[src/rtl/alu_op_sequencer.sv]
// alu_op_sequencer: issues ALU ops from a small register file and collects the results.
//
// Handshake rule for both ports: a transfer happens on a rising clk edge where
// valid and ready are both 1. A source holds valid (and its payload) until that
// edge. instr_ready is a pure decode of the IDLE state. res_valid, res_data and
// res_rd stay stable until the edge where res_ready is 1.
module alu_op_sequencer #(
    parameter int WIDTH = 8,
    parameter int REGS  = 4,
    localparam int AW   = $clog2(REGS)
) (
    input  logic             clk,
    input  logic             rst_n,
    input  logic             instr_valid,
    output logic             instr_ready,
    input  logic             instr_ld,
    input  logic [1:0]       instr_op,
    input  logic [AW-1:0]    instr_rd,
    input  logic [AW-1:0]    instr_rs1,
    input  logic [AW-1:0]    instr_rs2,
    input  logic [WIDTH-1:0] instr_imm,
    output logic [WIDTH-1:0] src_a,
    output logic [WIDTH-1:0] src_b,
    output logic [1:0]       ALU_Control,
    input  logic [WIDTH-1:0] ALU_out,
    output logic             res_valid,
    input  logic             res_ready,
    output logic [WIDTH-1:0] res_data,
    output logic [AW-1:0]    res_rd,
    output logic [1:0]       dbg_state_o
);

    typedef enum logic [1:0] {
        IDLE = 2'd0,
        OPER = 2'd1,
        RESP = 2'd2
    } state_t;

    state_t           state_q;
    logic [WIDTH-1:0] rf_q [REGS];
    logic [WIDTH-1:0] src_a_q;
    logic [WIDTH-1:0] src_b_q;
    logic [1:0]       ctrl_q;
    logic [AW-1:0]    rd_q;
    logic             res_valid_q;
    logic [WIDTH-1:0] res_data_q;
    logic [AW-1:0]    res_rd_q;

    // Sequencer FSM, register file and all registered outputs.
    always_ff @(posedge clk or negedge rst_n) begin
        if (!rst_n) begin
            state_q     <= IDLE;
            for (int i = 0; i < REGS; i++) begin
                rf_q[i] <= '0;
            end
            src_a_q     <= '0;
            src_b_q     <= '0;
            ctrl_q      <= '0;
            rd_q        <= '0;
            res_valid_q <= 1'b0;
            res_data_q  <= '0;
            res_rd_q    <= '0;
        end else begin
            case (state_q)
                IDLE: begin
                    if (instr_valid) begin
                        if (instr_ld) begin
                            // Load immediate completes in place; no response is produced.
                            rf_q[instr_rd] <= instr_imm;
                        end else begin
                            // Operands are captured now, so rd may alias rs1/rs2 safely.
                            src_a_q <= rf_q[instr_rs1];
                            src_b_q <= rf_q[instr_rs2];
                            ctrl_q  <= instr_op;
                            rd_q    <= instr_rd;
                            state_q <= OPER;
                        end
                    end
                end
                OPER: begin
                    // ALU inputs have been stable for a full cycle; capture the result.
                    res_data_q  <= ALU_out;
                    rf_q[rd_q]  <= ALU_out;
                    res_rd_q    <= rd_q;
                    res_valid_q <= 1'b1;
                    state_q     <= RESP;
                end
                RESP: begin
                    if (res_ready) begin
                        res_valid_q <= 1'b0;
                        state_q     <= IDLE;
                    end
                end
                default: begin
                    state_q <= IDLE;
                end
            endcase
        end
    end

    // Output decode: ready only in IDLE, everything else straight from registers.
    always_comb begin
        instr_ready = (state_q == IDLE);
        src_a       = src_a_q;
        src_b       = src_b_q;
        ALU_Control = ctrl_q;
        res_valid   = res_valid_q;
        res_data    = res_data_q;
        res_rd      = res_rd_q;
        dbg_state_o = state_q;
    end

endmodule
[config.mk]
export PLATFORM = ihp-sg13g2
export DESIGN_NAME = alu_op_sequencer
export DESIGN_NICKNAME = d
export VERILOG_FILES = /design/src/rtl/alu_op_sequencer.sv
export SDC_FILE = /design/constraint.sdc
export NUM_CORES = 1
export LEC_CHECK = 0
export BUFFER_PORTS_ARGS = -buffer_cell sg13g2_buf_2
export CAP_MARGIN = 20
export CORE_MARGIN = 20
export CORE_UTILIZATION = 50
export CTS_BUF_LIST = sg13g2_buf_2 sg13g2_buf_4 sg13g2_buf_8
export DETAILED_ROUTE_END_ITERATION = 12
export PLACE_DENSITY = 0.79
export REMOVE_ABC_BUFFERS = 1
export SETUP_SLACK_MARGIN = 0.4
export SYNTH_ARGS = -nofsm -noshare
export SYNTH_HDL_FRONTEND = slang
export SYNTH_SLANG_ARGS = --single-unit
[constraint.sdc]
create_clock -name clk -period 0.9 [get_ports clk]
set_input_delay 0.18 -clock clk [delete_from_list [all_inputs] [get_ports clk]]
set_output_delay 0.18 -clock clk [all_outputs]
set_load 0.01 [all_outputs]
## Word level (Yosys, flattened, before mapping)

Cells that the tools add are included.

- Register bits after elaboration: 65
- Input port bits: 29
- Output and inout bits: 32
- Word-level logic and storage cells: 59

- Magnitude comparators: 6
- Eq/ne operators: 6
- Muxes and demuxes: 21
- Bitwise gates (word level): 5
- Reduce and logical (&&, ||, !) cells: 9

Operator list:

| operator | count |
|---|---|
| 32-bit bitwise mux | 2 |
| 32-bit two-way mux | 2 |
| 32-bit case mux with 2 select lines | 1 |
| 8-bit two-way mux | 6 |
| 8-bit binary-select mux with 2-bit select | 2 |
| 8-bit demux with 2-bit select | 2 |
| 3-bit >= comparator (second input constant) | 4 |
| 2-bit NOT with 3-bit output | 4 |
| 3-bit AND reduction | 3 |
| 3-bit by 1-bit < comparator with 1-bit output (second input constant) | 2 |
| 2-bit two-way mux | 3 |
| 2-bit inequality test (second input constant) | 3 |
| 2-bit case mux with 3 select lines | 1 |
| 2-bit nonzero test | 2 |
| 2-bit by 1-bit == test with 1-bit output (second input constant) | 1 |
| 2-bit == test (second input constant) | 1 |
| 1-bit logical AND | 2 |
| 2-bit logical NOT | 1 |
| 2-bit by 1-bit inequality test with 1-bit output (second input constant) | 1 |
| 1-bit case mux with 2 select lines | 1 |
| 2-bit AND reduction | 1 |
| 1-bit two-way mux | 1 |
| 1-bit NOT | 1 |

## Longest topological paths before layout

Gate-level depths: netlist of the first run.

- Depth in word-level cells: 9
- Depth in mapped cells: 8
- Gate-level depth less buffers: 5

## Least setup slack after synthesis of the first run

No wires, ideal clock.

- Kind: reg-to-reg
- Start point: register state_q[1], in the netlist dbg_state_o[1]
- End point: register rf_q[16] in the netlist's numbering
- Setup time: 0.122 ns
- Arrival time: 0.942 ns
- Required time: 0.778 ns
- Slack: -0.164 ns
- Cell stages (with the launch flop): 7
- Buffers on the path: 2
- Clock period less this slack: 1.064 ns
- Path through: dfrbpq_1 > or2_1 > buf_4 > nor4_2 > or2_1 > buf_8 > o21ai_1

- Cells in the longest elaborated chain, start to end: 3
- Elaborated cells between the ends (all ways): 7
- Classes of those cells: eq/ne (3); mux (1); reduce/logical (3)

RTL lines:

| what | line | source |
|---|---|---|
| from (decl) | 39 | `state_t state_q;` |
| from (signal assigned) | 52 | `state_q <= IDLE;` |
| from (signal assigned) | 76 | `state_q <= OPER;` |
| from (signal assigned) | 86 | `state_q <= RESP;` |
| 2-bit logical NOT / 2-bit by 1-bit == test with 1-bit output (equally long branches) | 64 | `case (state_q)` |
| 2-bit by 1-bit inequality test with 1-bit output (no source line) (tied with other cells) | n/a |  |
| 3-bit AND reduction (no source line) | n/a |  |
| to (signal, indexed assignment) | 69 | `rf_q[instr_rd] <= instr_imm;` |
| to (signal, indexed assignment) | 83 | `rf_q[rd_q] <= ALU_out;` |
| to (decl) | 40 | `logic [WIDTH-1:0] rf_q [REGS];` |

Parallel ways exist; a longest one is shown, timed or not.
A chain may end at the register's enable or synchronous reset.

## Final worst setup path of the first run

- Start point: register state_q[1], in the netlist dbg_state_o[1]
- End point: register rf_q[17] in the netlist's numbering

The elaborated chain is that of the path after synthesis.

==> results, run 1 <==
- Counting flops and latches in the post-synthesis netlist gives 65.
- For this design the ratio of total power to cell area is 1430 nW/um^2.
- The count of buffers from port buffering is 60.
- The critical path is of the register to register type.
- Summing all multi-input logic gate instances after layout gives 2130 sq um.
- Buffers inserted during clock tree synthesis total 17.
- The number of nets in the finished design is 444.
- The cell count after synthesis is 253.
- Dividing the detail-routed via count by the number of cells gives 6.25.
- The first global-routing pass estimated 19,100 um of wire.
- The required time of the critical path is 1.10 ns.
- The post-route setup TNS is -5.06 ns.
- The max-fanout violation count came to 1.
- The worst voltage drop across the vdd grid is 9.43 mV.
- The overall die width is 147 um.
- The number of standard-cell rows in the floorplan is 27.
- The highest-delay cell along the critical path is sg13g2_dfrbpq_2.
- Summing all placed instances gives a cell area of 6560 sq um.
- After detailed routing, the total wire length is 13,000 um.
- The maximum fanout count along the critical path is 8.
- The CTS root buffer is sg13g2_buf_4.
- The H-tree was split into 4 levels.
- The min-delay analysis places its worst path in the category primary input to register.
- Routability-driven placement finished with a final weighted congestion of 0.538.
- The slew at the pin with the worst max-slew slack is 0.210 ns.
- Detailed routing inserted a total of 2,677 vias.
- Across the run, the number of max-cap violations was 0.
- The count of endpoints failing hold in the final timing report was 0.
- For the finished layout, the period the worst path requires is 1.03 ns.
- The critical path startpoint category is a register.
- Entering global routing, the biggest net connects 17 pins.
- Of the cells placed in the final design, the portion with a size suffix greater than 1 is 0.325.
- In this design, the critical path's most frequently occurring cell is sg13g2_buf_4.
- Measured along the y axis, the die boundary spans 147 um.
- The clock tree from TritonCTS is done.
- The via count of the first global-routing pass is 2,707.
- The tapcell count is 0.
- The area of all placed cells without fillers is 7890 sq um.
- After global routing the overflow that remains totals 0.
- The placed wire-length estimate is 8670 um.
- The first routing iteration left 161 violations.
- The path with the worst hold slack has its endpoint at ALU_Control[0].
- The largest incremental delay on the critical path is 0.19 ns.
- The endpoint arrival time on the critical path is 1.23 ns.
- The wire length per cell is 30.3 um.
- For this run, the number of Yosys warnings is 1.
- In this run the tightest slew margin relative to its limit is 0.916.
- The checks that failed: max-fanout violations, negative setup slack.
- The flow ran to the end, but the final reports show violations.
- The clock passes through at most 2 buffers.
- The final clock period utilization by the worst path is 1.14.
- The mean cell area of the mapped netlist is 22.4 sq um.
- The worst hold path begins at instr_op[0].
- The type of destination of the critical path is a register.
- The launch instance of the worst register-to-register path is dbg_state_o[1].
- The distinct cell type count of the synthesized netlist is 18.
- For flop-to-flop paths, the worst setup slack is -0.13 ns.
- Based on the critical path, the design can be clocked at up to 971 MHz.
- Clock skew on the completed layout was measured at 0.00609 ns.
- Traced cell by cell, the critical path runs through or2_1 -> buf_4 -> nor4_2 -> buf_4 -> a22oi_1 -> o21ai_1.
- The clock-pin slew of the registers on the worst-case setup and hold paths is 0.03 ns.
- Setup violations remaining at the end of the flow were counted as 56.
- The initial antenna violation count came to 0.
- The register cell area after layout is 3200 sq um.
- The leakage dissipation is 261 nW.
- The clock insertion delay at the later pin of the skew report is 0.33 ns.
- Counting the fill cells in the layout gives 439.
- The critical path contains buffers and inverters numbering 2 combined.
- For this run, the register share of the synthesized area comes to 0.562.
- The tightest hold margin is 0.0463 ns.
- Setup repair after global routing could not meet its margin everywhere.
- The effective utilization at floorplan is 0.524.
- The area of the core is 10,800 sq um.
- The endpoint identified for the worst register-to-register timing path is rf_q[17].
- The area growth from synthesis to layout is 39.2%.
- The worst setup slack after layout is -0.130 ns.
- The synthesized area is 5670 sq um.
- Counting every sink on the clock net gives 65.
- For this design the top-level I/O count stands at 61.
- The final antenna diode count is 0.
- Once detail routing completed, the nets flagged for antenna violations numbered 0.
- In the routed design, unresolved DRC markers number 0.
- The cell depth of the worst min-delay path is 2.
- The number of cells on the worst reg-to-reg path is 6.
- The pre-antenna-repair detailed-routing pass consisted of 4 iterations.
- For this run, the total global-route usage over all layers was measured as 0.0809.
- The die outline area is 21,500 sq um.
- Among cell families on the critical path, the largest total delay comes from simple AND/OR/NAND/NOR gates.
- The number of max-slew violations in the final report is 0.
[synth_stat cells]
cell / n / area (sq um)
sg13g2_buf_4: 2 / 29.0
sg13g2_a22oi_1: 32 / 347
sg13g2_mux2_1: 26 / 472
sg13g2_nand2b_1: 10 / 90.7
sg13g2_mux4_1: 16 / 610
sg13g2_dfrbpq_1: 65 / 3180
sg13g2_nand3b_1: 1 / 12.7
sg13g2_buf_2: 4 / 36.3
sg13g2_o21ai_1: 37 / 336
sg13g2_nor4_2: 4 / 87.1
sg13g2_nand2_2: 1 / 10.9
sg13g2_or2_1: 4 / 36.3
sg13g2_a21oi_1: 2 / 18.1
sg13g2_buf_8: 4 / 94.3
sg13g2_nor3_2: 4 / 65.3
sg13g2_buf_1: 5 / 36.3
sg13g2_nand2_1: 5 / 36.3
sg13g2_inv_1: 31 / 169
[state kept, by name, indices dropped and copies added (netlist names)]
signal       cells
src_b            8
ALU_Control      2
rf_q            32
res_rd           2
rd_q             2
res_valid        1
src_a            8
dbg_state_o      2
res_data         8
[report_power, final]
group	switching, W	total (W)	internal [W]
sequential	0.000525	0.00618	0.00566
clock	0.000857	0.00224	0.00139
combinational	0.00110	0.00284	0.00174
[worst register-to-register path: cells and delay by family, from the launching register on]
kind / cells / stage delay, ns
AO/OA/AOI/OAI: 2 / 0.15
buffers and inverters: 2 / 0.27
flip-flops: 1 / 0.19
AND/OR/NAND/NOR: 2 / 0.29
[through the flow]
step | worst slack [ns] | instances | utilization | power [W]
global route | -0.166 | 428 | 0.729 | 0.0118
CTS | -0.116 | 411 | 0.701 | 0.0110
global placement | -0.0590 | 347 | 0.606 | 0.00820
floorplan | -0.663 | 238 | - | 0.00727
detailed placement | -0.0846 | 347 | 0.606 | 0.00832
finish | -0.130 | 428 | 0.729 | 0.0113
[worst max path at each step]
stage | endpoint | depth (start not counted) | slack [ns] | from
after CTS | instr_ready | 4 | -0.12 | dbg_state_o[1]
after global routing | rf_q[17] | 6 | -0.17 | dbg_state_o[0]
final | rf_q[17] | 6 | -0.13 | dbg_state_o[1]
after detailed placement | rf_q[28] | 6 | -0.08 | dbg_state_o[0]
after floorplan | ALU_Control[0] | 4 | -0.66 | dbg_state_o[1]
after global placement | rf_q[31] | 6 | -0.06 | dbg_state_o[0]
[kinds of logic (layout without fill, tap and decap cells)]
family          Yosys count  after routing  share of synthesized area
buf+inv                  46            221                     0.0643
simple gates             29             29                     0.0598
mux                      42             42                      0.191
flops                    65             65                      0.562
compound gates           71             71                      0.124
[cell usage in the layout, fill, tap and decap left out]
| master | count |
|---|---|
| sg13g2_dlygate4sd3_1 | 1 |
| sg13g2_dfrbpq_1 | 56 |
| sg13g2_nor3_2 | 4 |
| sg13g2_mux2_1 | 26 |
| sg13g2_or2_1 | 4 |
| sg13g2_buf_1 | 56 |
| sg13g2_mux4_1 | 16 |
| sg13g2_nor4_2 | 4 |
| sg13g2_inv_1 | 44 |
| sg13g2_dfrbpq_2 | 9 |
| sg13g2_o21ai_1 | 37 |
| sg13g2_buf_4 | 12 |
| sg13g2_a22oi_1 | 32 |
| sg13g2_inv_8 | 1 |
| sg13g2_a21oi_1 | 1 |
| sg13g2_nand2_1 | 5 |
| sg13g2_nand2b_1 | 10 |
| sg13g2_buf_16 | 4 |
| sg13g2_buf_8 | 41 |
| sg13g2_nand3b_1 | 1 |
| sg13g2_a21oi_2 | 1 |
| sg13g2_inv_2 | 1 |
| sg13g2_nand2_2 | 1 |
| sg13g2_buf_2 | 61 |
[cell type report]
| type | instances | area share |
|---|---|---|
| Inverter | 31 | 0.0232 |
| Sequential cell | 65 | 0.406 |
| Timing Repair Buffer | 158 | 0.242 |
| Multi-Input combinational cell | 142 | 0.270 |
| Clock buffer | 17 | 0.0497 |
| Clock inverter | 15 | 0.0103 |
[what timing repair did]
action	in CTS	in global routing
setup endpoints to repair	97	97
resized for setup	39	22
hold buffers	1	0
setup buffers	31	17
hold endpoints to repair	1	0
pin swaps	9	2
[metal layers]
metal | part of all wire | wire length (um) | GRT usage | up-vias
Metal4 | 0.049 | 639 | 0 | 0
Metal5 | 0 | 0 | 0 | -
Metal1 | - | - | - | 1340
Metal2 | 0.53 | 6920 | 0.206 | 1229
Metal3 | 0.42 | 5430 | 0.127 | 108
Power figures use the tool's default switching activity.
==> inputs of run 2 (changes only) <==
--- a/config.mk
+++ b/config.mk
@@ -7,11 +7,13 @@
 export LEC_CHECK = 0
 export BUFFER_PORTS_ARGS = -buffer_cell sg13g2_buf_2
 export CAP_MARGIN = 20
+export CELL_PAD_IN_SITES_DETAIL_PLACEMENT = 1
+export CELL_PAD_IN_SITES_GLOBAL_PLACEMENT = 1
 export CORE_MARGIN = 20
-export CORE_UTILIZATION = 50
+export CORE_UTILIZATION = 43
 export CTS_BUF_LIST = sg13g2_buf_2 sg13g2_buf_4 sg13g2_buf_8
 export DETAILED_ROUTE_END_ITERATION = 12
-export PLACE_DENSITY = 0.79
+export PLACE_DENSITY = 0.81
 export REMOVE_ABC_BUFFERS = 1
 export SETUP_SLACK_MARGIN = 0.4
 export SYNTH_ARGS = -nofsm -noshare
==> run 2 against run 1 <==
Against the previous run:
- via count rose by 3.9%
- sequential power is 1% higher
- design area up 3.4%
- non-clock buffer count increased by 7
- cell count up 1.6%
- register-to-register slack worse by 0.14 ns
- the flow still finishes with violations (max-fanout violations, negative setup slack)
- critical path depth up 1
- power up 2.5%
==> results, run 2 (synthesized netlist as in run 1, its figures left out) <==
- The via count of the routed design is 2,781 (+3.9%).
- The critical path startpoint category is a register.
- The deepest level of the CTS H-tree is 4 (unchanged).
- The achievable clock frequency is 857 MHz (-12%).
- The clock-pin slew of the registers on the worst-case setup and hold paths is 0.03 ns (about the same).
- The wire length per cell was 34.7 um (+14%).
- The Metal3 layer wire length in the routed design came to 6380 um (+18%).
- The total of max-cap violations came to 0 (unchanged).
- The number of flip-flops under the largest register name came to 32 (unchanged).
- The slew at the pin with the worst max-slew slack is 0.213 ns (+0.00337 ns).
- The total of fill cells in the finished design was 736 (+68%).
- The violation count after the first detailed-routing iteration is 157 (-2.5%).
- The terminus of the critical flop-to-flop path is rf_q[6].
- The register-to-register setup slack is -0.27 ns (-0.14 ns).
- In this run the clock root is driven by a sg13g2_buf_4.
- Setup repair after global routing could not meet its margin everywhere.
- The maximum number of pins on one net before global-route repair is 17 (unchanged).
- The type of destination of the critical path is a register.
- The classification of the worst-slack hold path is primary input to register.
- The leakage dissipation is 304 nW (+17%).
- The effective utilization at floorplan is 0.453 (-0.0710).
- The total setup violations reported at the end of the flow is 56 (unchanged).
- The time the worst path needs with I/O delays and setup is 1.17 ns (+0.137 ns).
- The detailed router used layers up to and including Metal5.
- The clock insertion delay at the later pin of the skew report is 0.34 ns (about the same).
- The number of nets in the finished design is 451 (+1.6%).
- The instance area after placement came to 6620 sq um (+1.0%).
- The total I/O pin count came to 61 (unchanged).
- The top cell types in the final layout, fill and taps aside, are 62 x sg13g2_buf_2, 56 x sg13g2_buf_1, 54 x sg13g2_dfrbpq_1.
- The total iterations of the first detailed-routing run is 4 (unchanged).
- The worst-case headroom to the max-slew limit was 0.915 (-0.00135).
- The logic depth of the worst register-to-register path came to 7 (+1).
- The number of buffers between clock root and the deepest sink is 2 (unchanged).
- The layout-stage area growth over the synthesis result is 43.8%.
- The area of all placed cells without fillers is 8160 sq um (+3.4%).
- The Metal4 routed wirelength is 485 um (-24%).
- The run finished, with violations left.
- The worst setup slack after layout was -0.266 ns (-0.137 ns).
- The library cell used most frequently in the layout, excluding fill and tap cells, is sg13g2_buf_2.
- The count of buffers from port buffering is 60 (unchanged).
- In this run the critical register-to-register path is launched from dbg_state_o[1].
- The global-route usage over all layers is 0.0796 (-0.00134).
- The via density per instance is 6.39 (+2.2%).
- The clock tree from TritonCTS is done.
- The endpoint arrival time on the critical path is 1.36 ns (+0.13 ns).
- The worst voltage drop across the vdd grid is 22.4 mV (+140%).
- The number of standard-cell rows in the floorplan is 29 (+7.4%).
- The largest register by flop count is rf_q.
- The die outline area is 24,000 sq um (+12%).
- The max-fanout violation count came to 1 (unchanged).
- The checks that failed: max-fanout violations, negative setup slack.
- The post-route setup TNS is -8.52 ns (-3.46 ns).
- The count of clock tree sinks was 65 (unchanged).
- The remaining global-route overflow is 0 (unchanged).
- The footprint of the multi-input gates was 2150 sq um (+0.94%).
- The launch point of the worst hold path is instr_op[0].
- The overall die width came to 155 um (+5.7%).
- The total power per unit cell area is 1420 nW/um^2 (-0.85%).
- The cell depth of the worst min-delay path is 2 (unchanged).
- The area of the core was 12,500 sq um (+16%).
- The tapcell count is 0 (unchanged).
- The final wirelength is 15,100 um (+16%).
- The number of nets with antenna violations after routing came to 0 (unchanged).
- The register cell area after layout is 3200 sq um (+0.11%).
- The overall die height was 155 um (+5.7%).
- The initial antenna violation count is 0 (unchanged).
- The count of endpoints failing hold in the final timing report is 0 (unchanged).
- The placed wire-length estimate was 9640 um (+11%).
- The wire length the detailed router placed on Metal2 is 8210 um (+19%).
- The maximum fanout count along the critical path is 8 (unchanged).
- The number of design rule violations left after detail routing is 0 (unchanged).
- The number of max-slew violations in the final report came to 0 (unchanged).
- The required time of the critical path is 1.10 ns (about the same).
- The weighted congestion reported at the end of routability-driven placement was 0.543 (+0.89%).
- The wire length of the first global-routing pass was 20,700 um (+8.3%).
- The number of buffers created by CTS was 17 (unchanged).
- The classification of the worst setup path is register to register.
- The via count of the first global-routing pass is 2,832 (+4.6%).
- The worst hold path terminates at ALU_Control[0].
- The final worst clock skew is 0.00549 ns (-0.000604 ns).
- The fraction of final layout cells sized beyond drive strength 1 is 0.354 (+0.0293).
- The tightest hold margin was 0.0418 ns (-0.00451 ns).
- The final antenna diode count was 0 (unchanged).
- The final clock period utilization by the worst path is 1.30 (+0.152).
## run 2: power breakdown
group,internal [W],switching (W)
Clock,0.00139,0.000889
Combinational,0.00186,0.00116
Sequential,0.00567,0.000586
Total,0.00891,0.00263
## run 2: worst max path at each step
stage | startpoint | endpoint | slack, ns | cells past startpoint
floorplan | dbg_state_o[1] | ALU_Control[0] | -0.66 | 4
detailed placement | dbg_state_o[0] | rf_q[25] | -0.15 | 4
CTS | dbg_state_o[1] | rf_q[10] | -0.11 | 6
finish | dbg_state_o[1] | rf_q[6] | -0.27 | 7
global placement | dbg_state_o[0] | rf_q[5] | -0.09 | 5
global route | dbg_state_o[1] | rf_q[6] | -0.31 | 7
## run 2: metal layers
| metal | vias to the layer above | global-route usage |
|---|---|---|
| Metal1 | 1348 | - |
| Metal2 | 1343 | 0.205 |
| Metal3 | 88 | 0.123 |
| Metal4 | 2 | 0 |
| Metal5 | - | 0 |
## run 2: area by class of cell
type                    instances  share of cell area
flip-flops and latches         65               0.393
repair buffers                165               0.264
multi-input cells             142               0.263
clock buffers                  17              0.0480
inverters                      31              0.0216
clock inverters                15              0.0100
## run 2: what timing repair did
action,4_1_cts,5_1_grt
gates cloned,0,0
setup buffers,31,24
endpoints found under the hold margin,1,0
pin swaps,31,10
hold buffers,1,0
setup endpoints to repair,97,97
gates resized for setup,42,39
## run 2: stage by stage
stage / setup WS, ns / total power (W) / std cells / utilization
5_1_grt: -0.313 / 0.0120 / 435 / 0.651
3_5_place_dp: -0.154 / 0.00839 / 347 / 0.529
6_report: -0.266 / 0.0115 / 435 / 0.651
4_1_cts: -0.113 / 0.0111 / 411 / 0.608
2_1_floorplan: -0.663 / 0.00727 / 238 / -
3_3_place_gp: -0.0884 / 0.00823 / 347 / 0.529
## run 2: critical path: stages (launching register included)
cell	delay (ns)
sg13g2_dfrbpq_2	0.19
sg13g2_nand2b_2	0.12
sg13g2_buf_8	0.09
sg13g2_buf_1	0.08
sg13g2_nor3_2	0.20
sg13g2_buf_4	0.19
sg13g2_a22oi_1	0.10
sg13g2_o21ai_1	0.07
